$ cat config.mk
export PLATFORM = ihp-sg13g2
export DESIGN_NAME = telemetry_uart_arbiter
export DESIGN_NICKNAME = d
export VERILOG_FILES = /design/src/rtl/telemetry_pkg.sv /design/src/rtl/telemetry_uart_arbiter_ser.sv /design/src/rtl/telemetry_uart_arbiter.sv
export SDC_FILE = /design/constraint.sdc
export NUM_CORES = 1
export LEC_CHECK = 0
export BUFFER_PORTS_ARGS = -buffer_cell sg13g2_buf_2
export CAP_MARGIN = 20
export CORE_ASPECT_RATIO = 1.5
export CORE_UTILIZATION = 30
export CTS_BUF_LIST = sg13g2_buf_4 sg13g2_buf_8 sg13g2_buf_16
export CTS_CLUSTER_DIAMETER = 200
export DETAILED_ROUTE_END_ITERATION = 7
export SYNTH_ARGS = -nofsm -noshare
export SYNTH_HDL_FRONTEND = slang
export SYNTH_HIERARCHICAL = 1
export SYNTH_SLANG_ARGS = --single-unit
$ cat constraint.sdc
create_clock -name clk -period 12.77 [get_ports clk]
set_clock_uncertainty 0.05 [all_clocks]
set_input_delay 1.9155 -clock clk [delete_from_list [all_inputs] [get_ports clk]]
set_output_delay 1.9155 -clock clk [all_outputs]
set_load 0.1 [all_outputs]
$ cat src/rtl/telemetry_pkg.sv
// telemetry_pkg: shared constants and FSM encoding for the telemetry UART arbiter
package telemetry_pkg;
  localparam logic [7:0] FRAME_HDR = 8'hA5;
  localparam logic [1:0] CH_SPO2 = 2'd0;
  localparam logic [1:0] CH_ENV = 2'd1;
  localparam logic [1:0] CH_STAT = 2'd2;
  localparam int MAX_LEN = 6;
  typedef enum logic [2:0] {S_IDLE, S_HDR, S_CHID, S_LEN, S_PAY, S_CSUM, S_DONE} state_t;
endpackage

$ cat src/rtl/telemetry_uart_arbiter_ser.sv
// uart_byte_ser: 8N1 byte serializer, one byte per ready/valid handshake
module uart_byte_ser #(
  parameter int CLK_FRE = 50,
  parameter int BAUD_RATE = 115200
) (
  input  logic       clk,
  input  logic       rst,
  input  logic [7:0] ser_data,
  input  logic       ser_valid,
  output logic       ser_ready,
  output logic       uart_tx
);
  localparam int BIT_CYC = CLK_FRE * 1000000 / BAUD_RATE;
  localparam int CW = $clog2(BIT_CYC + 1);
  logic          active;
  logic [9:0]    sh;
  logic [3:0]    idx;
  logic [CW-1:0] cnt;
  assign ser_ready = !active;
  // shifting in ones leaves the line idle-high once the stop bit is gone
  assign uart_tx = sh[0];
  always_ff @(posedge clk or posedge rst)
    if (rst) begin
      active <= 1'b0;
      sh <= '1;
      idx <= '0;
      cnt <= '0;
    end else if (!active) begin
      if (ser_valid) begin
        active <= 1'b1;
        sh <= {1'b1, ser_data, 1'b0};
        idx <= '0;
        cnt <= '0;
      end
    end else if (cnt == CW'(BIT_CYC - 1)) begin
      cnt <= '0;
      sh <= {1'b1, sh[9:1]};
      idx <= idx + 4'd1;
      if (idx == 4'd9) active <= 1'b0;
    end else cnt <= cnt + 1'b1;
endmodule

$ cat src/rtl/telemetry_uart_arbiter.sv
// telemetry_uart_arbiter: round-robin capture of three telemetry payloads, framed
// as A5/ID/LEN/payload/CSUM onto one 8N1 UART line
module telemetry_uart_arbiter
  import telemetry_pkg::*;
#(
  parameter int CLK_FRE = 50,
  parameter int BAUD_RATE = 115200,
  parameter int LEN0 = 6,
  parameter int LEN1 = 2,
  parameter int LEN2 = 2
) (
  input  logic        clk,
  input  logic        rst,
  input  logic [2:0]  req,
  input  logic [47:0] payload0,
  input  logic [47:0] payload1,
  input  logic [47:0] payload2,
  output logic        uart_tx,
  output logic        busy,
  output logic        frame_done,
  output logic [2:0]  overrun
);
  localparam int PW = MAX_LEN * 8;
  state_t        state, state_nx;
  logic [2:0]    pending, clr, len, cnt, g_len;
  logic [PW-1:0] hold [3];
  logic [PW-1:0] frame_buf;
  logic [1:0]    ptr, ch, c1, c2, g;
  logic [7:0]    csum, pay_byte, ser_data;
  logic          ser_valid, ser_ready, hs, grant;
  assign c1 = ptr == 2'd2 ? 2'd0 : ptr + 2'd1;
  assign c2 = c1 == 2'd2 ? 2'd0 : c1 + 2'd1;
  assign g = pending[c1] ? c1 : pending[c2] ? c2 : ptr;
  assign g_len = g == CH_SPO2 ? 3'(LEN0) : g == CH_ENV ? 3'(LEN1) : 3'(LEN2);
  assign pay_byte = frame_buf[{cnt, 3'b000} +: 8];
  always_comb begin
    grant = state == S_IDLE && |pending;
    clr = grant ? 3'(3'b001 << g) : 3'b000;
    ser_valid = state != S_IDLE && state != S_DONE;
    ser_data = state == S_HDR ? FRAME_HDR : state == S_CHID ? {6'd0, ch} :
               state == S_LEN ? {5'd0, len} : state == S_PAY ? pay_byte : csum;
    hs = ser_valid && ser_ready;
    state_nx = state;
    case (state)
      S_IDLE: if (grant) state_nx = S_HDR;
      S_HDR:  if (hs) state_nx = S_CHID;
      S_CHID: if (hs) state_nx = S_LEN;
      S_LEN:  if (hs) state_nx = S_PAY;
      S_PAY:  if (hs && cnt == 3'd0) state_nx = S_CSUM;
      S_CSUM: if (hs) state_nx = S_DONE;
      S_DONE: if (ser_ready) state_nx = S_IDLE;
      default: state_nx = S_IDLE;
    endcase
  end
  always_ff @(posedge clk or posedge rst)
    if (rst) begin
      state <= S_IDLE;
      pending <= '0;
      overrun <= '0;
      ptr <= 2'd2;
      ch <= '0;
      len <= '0;
      cnt <= '0;
      csum <= '0;
      frame_buf <= '0;
      busy <= 1'b0;
      frame_done <= 1'b0;
      for (int i = 0; i < 3; i++) hold[i] <= '0;
    end else begin
      state <= state_nx;
      // a capture on the grant cycle re-arms the channel without counting as overrun
      pending <= (pending & ~clr) | req;
      overrun <= overrun | (req & pending & ~clr);
      frame_done <= state == S_DONE && ser_ready;
      if (req[0]) hold[0] <= payload0;
      if (req[1]) hold[1] <= payload1;
      if (req[2]) hold[2] <= payload2;
      if (grant) begin
        frame_buf <= hold[g];
        ch <= g;
        ptr <= g;
        len <= g_len;
        cnt <= g_len - 3'd1;
        csum <= {6'd0, g} + {5'd0, g_len};
        busy <= 1'b1;
      end
      if (state == S_PAY && hs) begin
        csum <= csum + pay_byte;
        cnt <= cnt - 3'd1;
      end
      if (state == S_DONE && ser_ready) busy <= 1'b0;
    end
  uart_byte_ser #(.CLK_FRE(CLK_FRE), .BAUD_RATE(BAUD_RATE)) u_ser (
    .clk(clk),
    .rst(rst),
    .ser_data(ser_data),
    .ser_valid(ser_valid),
    .ser_ready(ser_ready),
    .uart_tx(uart_tx)
  );
endmodule
==> impl_metrics.csv, run 1 <==
group,metric,value,unit
floorplanning,die_x,252.2,µm
synth,yosys-top-cells-area,"dfrbpq_1 (56%), mux2_1 (18%), o21ai_1 (4.0%)",
drt,route.detailed.drc,0,
worst_setup_path,required,12.80,ns
sta,finalCritPeriodShare,24.05,%
clock_network,holdBufCountCts,0,
clock_network,cts-buffers-inserted,40,
clock_network,clk_latency,0.26,ns
clock_network,post_cts_resized,0,
placement,dp.cells,1216,
sta,layout_setup_ws,9.698,ns
worst_setup_path,cp.depth,6,
clock_network,cts_tree,"built",
global_route,grt_overflow,0,
power,p_switching,0.5085,mW
synth,mappedNetlistArea,21220,µm²
worst_setup_path,critical_path_buf_inv_count,6,
worst_setup_path,reg2reg_depth,11,
worst_setup_path,cp_slowest_stage_delay,0.26,ns
power,leakagePower,2984,nW
power,internal_power,1.848,mW
power,p_per_area,95.90,nW/µm²
placement,dpl_worst_slack,9.410,ns
global_route,antenna_found_initial,0,
sta,rsz0062_at_grt,"false",
drt,vias_per_cell,6.577,
floorplanning,die_y,360.8,µm
power,p_comb_share,17.1,%
sta,finalSetupViolations,0,
worst_setup_path,crit_family,"buffers and inverters",
finish,drive_gt1_share,16.85,%
worst_setup_path,critical_path.cell_chain,"buf_2 -> inv_1 -> buf_1 -> buf_1 -> buf_1 -> buf_1",
worst_setup_path,cp.arrival,3.10,ns
floorplanning,core,69560,µm²
drt,vias,8274,
worst_setup_path,worstPathMaxFanout,8,
sta,final.setup.tns,0,ns
synth,syn-mean-instance-area,20.87,µm²
synth,ys.warnings.count,4,
global_route,grt_max_degree,9,
worst_setup_path,start_kind,"input pin",
worst_setup_path,path_class,"in -> async",
global_route,grt_use_total,5.951,%
floorplanning,die_area,90970,µm²
synth,synth_top_cell_by_area,"dfrbpq_1",
drt,finalWirelength,41.60,mm
run,drv_cap,0,
sta,hold_violations,0,
sta,slew_headroom,78.60,%
worst_hold_path,hp-start,"overrun[0]$_DFF_PP0_",
drt,drt-pass1-iter-count,5,
worst_setup_path,r2r_setup_slack,10.30,ns
floorplanning,num_rows,85,
drt,antenna_left,0,
synth,yosysTopAreaCellShare,55.87,%
worst_hold_path,hold_depth,1,
floorplanning,pin_count,155,
floorplanning,tap_cells,0,
power,seqPwrFrac,52.9,%
synth,yosys.cell_types.count,40,
sta,tightest_slew,0.5367,ns
power,power_switching_share,21.56,%
drt,drt-initial-drc-count,534,
placement,gp_congestion,0.5323,
worst_hold_path,hold_class,"reg -> reg",
clock_network,htree_levels,3,
power,clkPwrFrac,30.1,%
finish,antenna_cells,0,
clock_network,cts.sinks,242,
finish,areaGrowthSynthToFinish,15.91,%
drt,post_drt_wl_per_cell,33.07,µm
sta,fmax,0.3256,GHz
finish,final_common_cell,"dfrbpq_1",
clock_network,clockRootBuffer,"buf_16",
worst_setup_path,rr_startpoint,"cnt[0]$_DFFE_PP0P_",
placement,io_buffer_count,154,
worst_setup_path,crit_path_end_kind,"async pin",
finish,mostFrequentLayoutCells,"dfrbpq_1 (242), mux2_1 (211), buf_2 (154)",
finish,final_cells,1258,
global_route,grt_pass1_vias,8815,
drt,wl_metal4,1.145,mm
sta,fin_crit,3.072,ns
status,outcome,"completed",
clock_network,cts_setup_buffers,0,
synth,synth_fp_nets,1166,
worst_setup_path,cpMostUsedCell,"buf_1",
clock_network,path_clk_slew,0.02,ns
global_route,grt_pass1_wl,63.40,mm
synth,yosysSeqAreaShare,55.87,%
sta,drv_fanout,0,
floorplanning,start_util,30.51,%
drt,wl_metal3,17.40,mm
sta,report.final.slew_viol_count,0,
clock_network,cts_buffer_depth,3,
drt,wl_metal2,23.05,mm
drt,top_layer,"Metal4",
placement,dp_hpwl,33.32,mm
worst_setup_path,cpMaxStageDelayCell,"buf_1",
synth,synthCells,1017,
worst_setup_path,worstReg2RegEnd,"csum[7]$_DFFE_PP0P_",
finish,fin_nets,1407,
worst_hold_path,hold_end,"overrun[0]$_DFF_PP0_",
synth,ys_ff_latch,242,
finish,fill_cells,4302,
power,peakVddDrop,1.061,mV
worst max-delay path by stage:
stage / start / endpoint
final: rst / hold[3]$_DFFE_PP0P_
after global routing: rst / hold[90]$_DFFE_PP0P_
after CTS: rst / hold[90]$_DFFE_PP0P_
after detailed placement: rst / hold[140]$_DFFE_PP0P_
after global placement: rst / hold[35]$_DFFE_PP0P_
after floorplan: rst / busy$_DFFE_PP0P_
kinds of logic after synthesis:
kind of cell,synth area share (%)
xor+xnor,0.5472
compound gates,9.813
simple gates,9.072
flops,55.87
mux,19.76
buf+inv,4.942
power by group through the flow:
stage          logic (mW)  registers [mW]  clock network (mW)
6_report            0.402            1.25               0.710
5_1_grt             0.442            1.26               0.739
4_1_cts             0.402            1.25               0.714
3_5_place_dp        0.400            1.25                   0
3_3_place_gp        0.393            1.25                   0
2_1_floorplan       0.317            1.23                   0
synth_stat cells, drive strengths merged:
library cell	number
xor2	1
and4	3
inv	35
dfrbpq	242
or2	5
nand3	18
and3	3
nand2	87
o21ai	93
nand4	3
a21oi	22
mux4	8
a221oi	14
xnor2	7
nor3	15
a22oi	64
a21o	11
nand2b	22
nand3b	4
nor2	36
nor4	7
nor2b	8
buf	83
mux2	214
or3	3
or4	3
and2	6
layout make-up:
class                           instances  area (µm²)  area share (%)
Sequential cell                       242       11860           48.19
Multi-Input combinational cell        657        8319           33.82
Timing Repair Buffer                  282        2326           9.456
Clock buffer                           42        1905           7.745
Inverter                               35       194.1          0.7892
stage by stage:
| step | power [mW] | hold slack (ns) | utilization [%] | cell area, µm² |
|---|---|---|---|---|
| floorplan | 1.552 | 0.2116 | - | 21220 |
| global placement | 1.645 | 0.2217 | 32.63 | 22690 |
| detailed placement | 1.654 | 0.2232 | 32.63 | 22690 |
| CTS | 2.365 | 0.2306 | 35.37 | 24600 |
| global route | 2.439 | 0.2444 | 35.37 | 24600 |
| finish | 2.359 | 0.2278 | 35.37 | 24600 |
sequential cells by signal (all words and copies together), names as in the netlist, 2 cells and up:
signal,cells
pending,3
overrun,3
hold,144
frame_buf,48
ptr,2
u_ser/idx,4
u_ser/sh,9
len,2
csum,8
state,3
u_ser/cnt,9
cnt,3
per-layer routing:
layer | track usage, % | up-vias
Metal1 | - | 4324
Metal2 | 15.54 | 3799
Metal3 | 8.812 | 151
Metal4 | 0.1744 | 0
Metal5 | 0 | -
worst reg2reg max path: stages (launching register included):
cell and delay (ns):
dfrbpq_1 0.30, buf_1 0.21, buf_1 0.24, mux2_2 0.19, nand4_1 0.22, a21o_2 0.22, a221oi_1 0.14, or3_1 0.23
a221oi_1 0.10, nor3_1 0.18, mux2_1 0.20, nand3_1 0.05
No activity file was read; power rests on OpenSTA's default activity.
==> run 2, diff against run 1 <==
==> constraint.sdc (replaced) <==
create_clock -name clk -period 3.2 [get_ports clk]
set_clock_uncertainty 0.05 [all_clocks]
set_input_delay 0.48 -clock clk [delete_from_list [all_inputs] [get_ports clk]]
set_output_delay 0.48 -clock clk [all_outputs]
set_load 0.1 [all_outputs]
==> impl_metrics.csv, run 2 (synthesis gave the netlist of run 1 again) <==
group,metric,value,unit
global_route,antenna_found_initial,0,
clock_network,post_cts_resized,0,
finish,reg.largest.list,"hold: 144 flops, frame_buf: 48 flops",
global_route,grt_max_degree,9,
status,outcome,"completed",
clock_network,cts_tree,"built",
sta,finalSetupViolations,0,
global_route,gr-usage-metal2,15.60,%
finish,areaGrowthSynthToFinish,16.08,%
sta,final.setup.tns,0,ns
worst_setup_path,path_class,"reg -> reg",
global_route,grt_overflow,0,
worst_setup_path,worstPathMaxFanout,8,
finish,drive_gt1_share,17.12,%
clock_network,clk_latency,0.26,ns
clock_network,cts-buffers-inserted,40,
sta,fin_crit,2.197,ns
worst_setup_path,cpMostUsedCell,"a221oi_1",
floorplanning,num_rows,85,
finish,final_cells,1262,
sta,report.final.slew_viol_count,0,
worst_setup_path,critical_path.cell_chain,"buf_1 -> mux4_1 -> a22oi_1 -> and3_1 -> a221oi_1 -> or3_1 -> a221oi_1 -> nor3_1 -> mux2_1 -> nand3_1",
worst_setup_path,cpMaxStageDelayCell,"mux4_1",
floorplanning,die_area,90970,µm²
global_route,grt_pass1_vias,8865,
drt,vias_per_cell,6.671,
finish,mostFrequentLayoutCells,"dfrbpq_1 (242), mux2_1 (211), buf_2 (157)",
finish,largest_reg_flops,144,
floorplanning,core,69560,µm²
sta,rsz0062_at_grt,"false",
worst_setup_path,start_kind,"flop",
worst_setup_path,required,3.28,ns
placement,dp_hpwl,33.73,mm
finish,final_core_util,35.42,%
floorplanning,die_y,360.8,µm
clock_network,cts_setup_buffers,0,
global_route,grt_util_metal4,0.4808,%
power,p_per_area,381.4,nW/µm²
drt,drt-pass1-iter-count,5,
power,leakagePower,2985,nW
finish,largest_register,"hold",
run,drv_cap,0,
sta,whs,0.2334,ns
sta,finalCritPeriodShare,68.67,%
placement,placed_cell_area,22730,µm²
worst_setup_path,cp_slowest_stage_delay,0.33,ns
sta,fmax,0.4551,GHz
floorplanning,pin_count,155,
clock_network,holdBufCountCts,0,
global_route,grt.busiest_layer,"Metal2",
drt,post_drt_wl_per_cell,33.06,µm
sta,slew_headroom,79.67,%
global_route,metal3_usage,8.612,%
drt,vias,8419,
drt,drt-initial-drc-count,488,
global_route,grt_pass1_wl,63.51,mm
worst_hold_path,hold_class,"reg -> reg",
floorplanning,tap_cells,0,
clock_network,htree_levels,3,
clock_network,cts_buffer_depth,3,
clock_network,cts.sinks,242,
clock_network,clockRootBuffer,"buf_16",
global_route,grt_use_total,5.977,%
placement,gp_congestion,0.5326,
finish,antenna_cells,0,
sta,drv_fanout,0,
floorplanning,die_x,252.2,µm
finish,final_common_cell,"dfrbpq_1",
clock_network,path_clk_slew,0.02,ns
placement,dp.cells,1220,
drt,finalWirelength,41.73,mm
placement,io_buffer_count,154,
sta,tightest_slew,0.5097,ns
worst_setup_path,cp.arrival,2.28,ns
power,peakVddDrop,7.312,mV
drt,route.detailed.drc,0,
floorplanning,start_util,30.51,%
drt,antenna_left,0,
finish,design_area,24640,µm²
finish,fin_nets,1411,
worst_setup_path,crit_path_end_kind,"flop",
sta,hold_violations,0,
[run 2: critical path, delay by kind of cell (launching register included)]
family / cells / cell delay, ns
AO/OA/AOI/OAI: 3 / 0.42
buffers and inverters: 1 / 0.32
flip-flops: 1 / 0.20
multiplexers: 2 / 0.47
AND/OR/NAND/NOR: 4 / 0.61
[run 2: path summary, 6_finish.rpt]
check | start | cells past startpoint | end | slack [ns]
min reg2reg | frame_buf[47]$_DFFE_PP0P_ | 2 | frame_buf[47]$_DFFE_PP0P_ | 0.23
max reg2reg | cnt[0]$_DFFE_PP0P_ | 10 | csum[7]$_DFFE_PP0P_ | 1.00
max | cnt[0]$_DFFE_PP0P_ | 10 | csum[7]$_DFFE_PP0P_ | 1.00
max in group asynchronous | rst | 6 | hold[10]$_DFFE_PP0P_ | 1.72
min in group asynchronous | rst | 2 | u_ser/cnt[3]$_DFFE_PP0P_ | 0.46
min | frame_buf[47]$_DFFE_PP0P_ | 2 | frame_buf[47]$_DFFE_PP0P_ | 0.23
[run 2: routing by layer]
metal / share of wire, % / wire length, µm
Metal2: 54 / 22680
Metal3: 41 / 17000
Metal4: 4.9 / 2025
Metal5: 0.053 / 22
[run 2: power breakdown]
group          internal [mW]  total (mW)  switching, mW
logic                  0.749        1.57          0.819
clock network           1.91        2.81          0.901
registers               4.72        5.02          0.292
[run 2: cell type report]
class / instances / area, µm²
Fill cell: 4301 / 44920
Sequential cell: 242 / 11860
Multi-Input combinational cell: 657 / 8319
Timing Repair Buffer: 286 / 2361
Clock buffer: 42 / 1905
Inverter: 35 / 196.0
[run 2: stage by stage]
step	total power [mW]	setup WS, ns
2_1_floorplan	6.162	0.5822
3_3_place_gp	6.580	1.052
3_5_place_dp	6.617	1.029
4_1_cts	9.443	1.025
5_1_grt	9.755	0.8925
6_report	9.396	1.003
==> run 3, diff against run 2 <==
==> constraint.sdc (replaced) <==
create_clock -name clk -period 2.1 [get_ports clk]
set_clock_uncertainty 0.05 [all_clocks]
set_input_delay 0.315 -clock clk [delete_from_list [all_inputs] [get_ports clk]]
set_output_delay 0.315 -clock clk [all_outputs]
set_load 0.1 [all_outputs]
==> impl_metrics.csv, run 3 (synthesis gave the netlist of run 1 again) <==
group,metric,value,unit
global_route,grt_use_total,6.129,%
power,peakVddDrop,8.051,mV
sta,tightest_slew,0.4383,ns
clock_network,cts_buffer_depth,3,
worst_setup_path,r2r_setup_slack,0.14,ns
floorplanning,start_util,30.51,%
clock_network,clockRootBuffer,"buf_16",
sta,report.final.slew_viol_count,0,
finish,largest_register,"hold",
global_route,grt_pass1_vias,8840,
finish,reg.largest.list,"hold: 144 flops, frame_buf: 48 flops",
worst_setup_path,crit_family,"simple AND/OR/NAND/NOR gates",
drt,vias,8399,
worst_setup_path,cp.arrival,2.05,ns
floorplanning,die_y,360.8,µm
sta,rsz0062_at_grt,"false",
placement,placed_cell_area,22900,µm²
sta,finalSetupViolations,0,
floorplanning,die_x,252.2,µm
floorplanning,tap_cells,0,
sta,slew_headroom,82.52,%
global_route,grt_max_degree,9,
worst_setup_path,path_class,"reg -> reg",
global_route,antenna_found_initial,0,
drt,post_drt_wl_per_cell,33.14,µm
worst_setup_path,critical_path_buf_inv_count,1,
finish,final_common_cell,"dfrbpq_1",
clock_network,cts-buffers-inserted,40,
worst_setup_path,cp.depth,10,
worst_setup_path,rr_startpoint,"cnt[0]$_DFFE_PP0P_",
finish,fin_nets,1427,
global_route,grt_pass1_wl,64.61,mm
worst_setup_path,reg2reg_depth,10,
sta,fin_crit,1.964,ns
status,outcome,"completed",
worst_setup_path,cp_slowest_stage_delay,0.27,ns
sta,final.setup.tns,0,ns
clock_network,cts_tree,"built",
worst_hold_path,hold_class,"in -> reg",
drt,drt-initial-drc-count,534,
placement,gp_congestion,0.5332,
floorplanning,core,69560,µm²
worst_setup_path,start_kind,"flop",
worst_hold_path,hold_depth,2,
drt,vias_per_cell,6.572,
global_route,grt_overflow,0,
worst_setup_path,required,2.19,ns
finish,areaGrowthSynthToFinish,16.88,%
power,p_per_area,580.9,nW/µm²
finish,mostFrequentLayoutCells,"dfrbpq_1 (241), mux2_1 (211), buf_2 (166)",
placement,dp_hpwl,34.17,mm
worst_setup_path,worstPathMaxFanout,8,
run,drv_cap,0,
sta,finalCritPeriodShare,93.55,%
sta,drv_fanout,0,
drt,antenna_left,0,
worst_setup_path,crit_path_end_kind,"flop",
floorplanning,die_area,90970,µm²
finish,antenna_cells,0,
worst_setup_path,critical_path.cell_chain,"buf_2 -> mux2_1 -> a22oi_1 -> and3_1 -> a221oi_1 -> or3_1 -> a221oi_1 -> nor3_1 -> mux2_1 -> nand3_1",
drt,route.detailed.drc,0,
power,total_power,14.41,mW
floorplanning,num_rows,85,
worst_setup_path,endpoint,"csum[7]$_DFFE_PP0P_",
finish,drive_gt1_share,17.84,%
worst_setup_path,cp-startpoint,"cnt[0]$_DFFE_PP0P_",
clock_network,htree_levels,3,
clock_network,cts.sinks,242,
finish,design_area,24810,µm²
clock_network,path_clk_slew,0.02,ns
finish,largest_reg_flops,144,
worst_setup_path,worstReg2RegEnd,"csum[7]$_DFFE_PP0P_",
drt,drt-pass1-iter-count,4,
worst_setup_path,cpMaxStageDelayCell,"dfrbpq_2",
floorplanning,pin_count,155,
finish,fill_cells,4328,
sta,hold_violations,0,
power,leakagePower,2965,nW
placement,io_buffer_count,154,
drt,finalWirelength,42.35,mm
sta,fmax,0.5090,GHz
clock_network,clk_latency,0.26,ns
## run 3: area by class of cell
class	instances	area (µm²)	area share, %
Clock buffer	42	1905	7.680
Multi-Input combinational cell	657	8319	33.54
Sequential cell	242	11860	47.80
Inverter	35	199.6	0.8046
Timing Repair Buffer	302	2526	10.18
## run 3: timing repair
action / CTS / global route
resized for setup: 0 / 1
setup endpoints to repair: 0 / 3
setup buffers: 0 / 0
hold buffers: 0 / 0
## run 3: how the worst min path moves through the flow
stage	slack, ns	to	start
floorplan	0.21	len[1]$_DFFE_PP0P_	len[1]$_DFFE_PP0P_
global placement	0.22	overrun[2]$_DFF_PP0_	overrun[2]$_DFF_PP0_
detailed placement	0.22	overrun[0]$_DFF_PP0_	overrun[0]$_DFF_PP0_
CTS	0.15	hold[138]$_DFFE_PP0P_	payload0[42]
global route	0.14	hold[31]$_DFFE_PP0P_	payload2[31]
finish	0.20	hold[142]$_DFFE_PP0P_	payload0[46]
## run 3: worst reg2reg max path: stages, from the launching register on
cell,delay (ns)
dfrbpq_2,0.27
buf_2,0.14
mux2_1,0.19
a22oi_1,0.15
and3_1,0.19
a221oi_1,0.09
or3_1,0.27
a221oi_1,0.19
nor3_1,0.10
mux2_1,0.14
nand3_1,0.07
## run 3: stage by stage
stage | cells | setup slack (ns) | util, % | hold slack (ns)
floorplan | 1017 | 0.3485 | - | 0.2116
detailed placement | 1236 | 0.02836 | 32.92 | 0.2238
global route | 1278 | 0.03295 | 35.66 | 0.1364
global placement | 1236 | 0.09368 | 32.92 | 0.2250
finish | 1278 | 0.1355 | 35.66 | 0.1953
CTS | 1278 | 0.02435 | 35.66 | 0.1525
## run 3: layer usage
metal | routed length [µm] | vias up | global-route usage (%)
Metal1 | - | 4374 | -
Metal2 | 23250 | 3853 | 16.14
Metal3 | 17580 | 172 | 8.949
Metal4 | 1528 | 0 | 0.2074
Metal5 | 0 | - | 0
## run 3: power breakdown
group	switching [mW]	internal (mW)	total, mW
combinational	1.33	1.17	2.50
sequential	0.439	7.20	7.64
clock	1.36	2.91	4.27
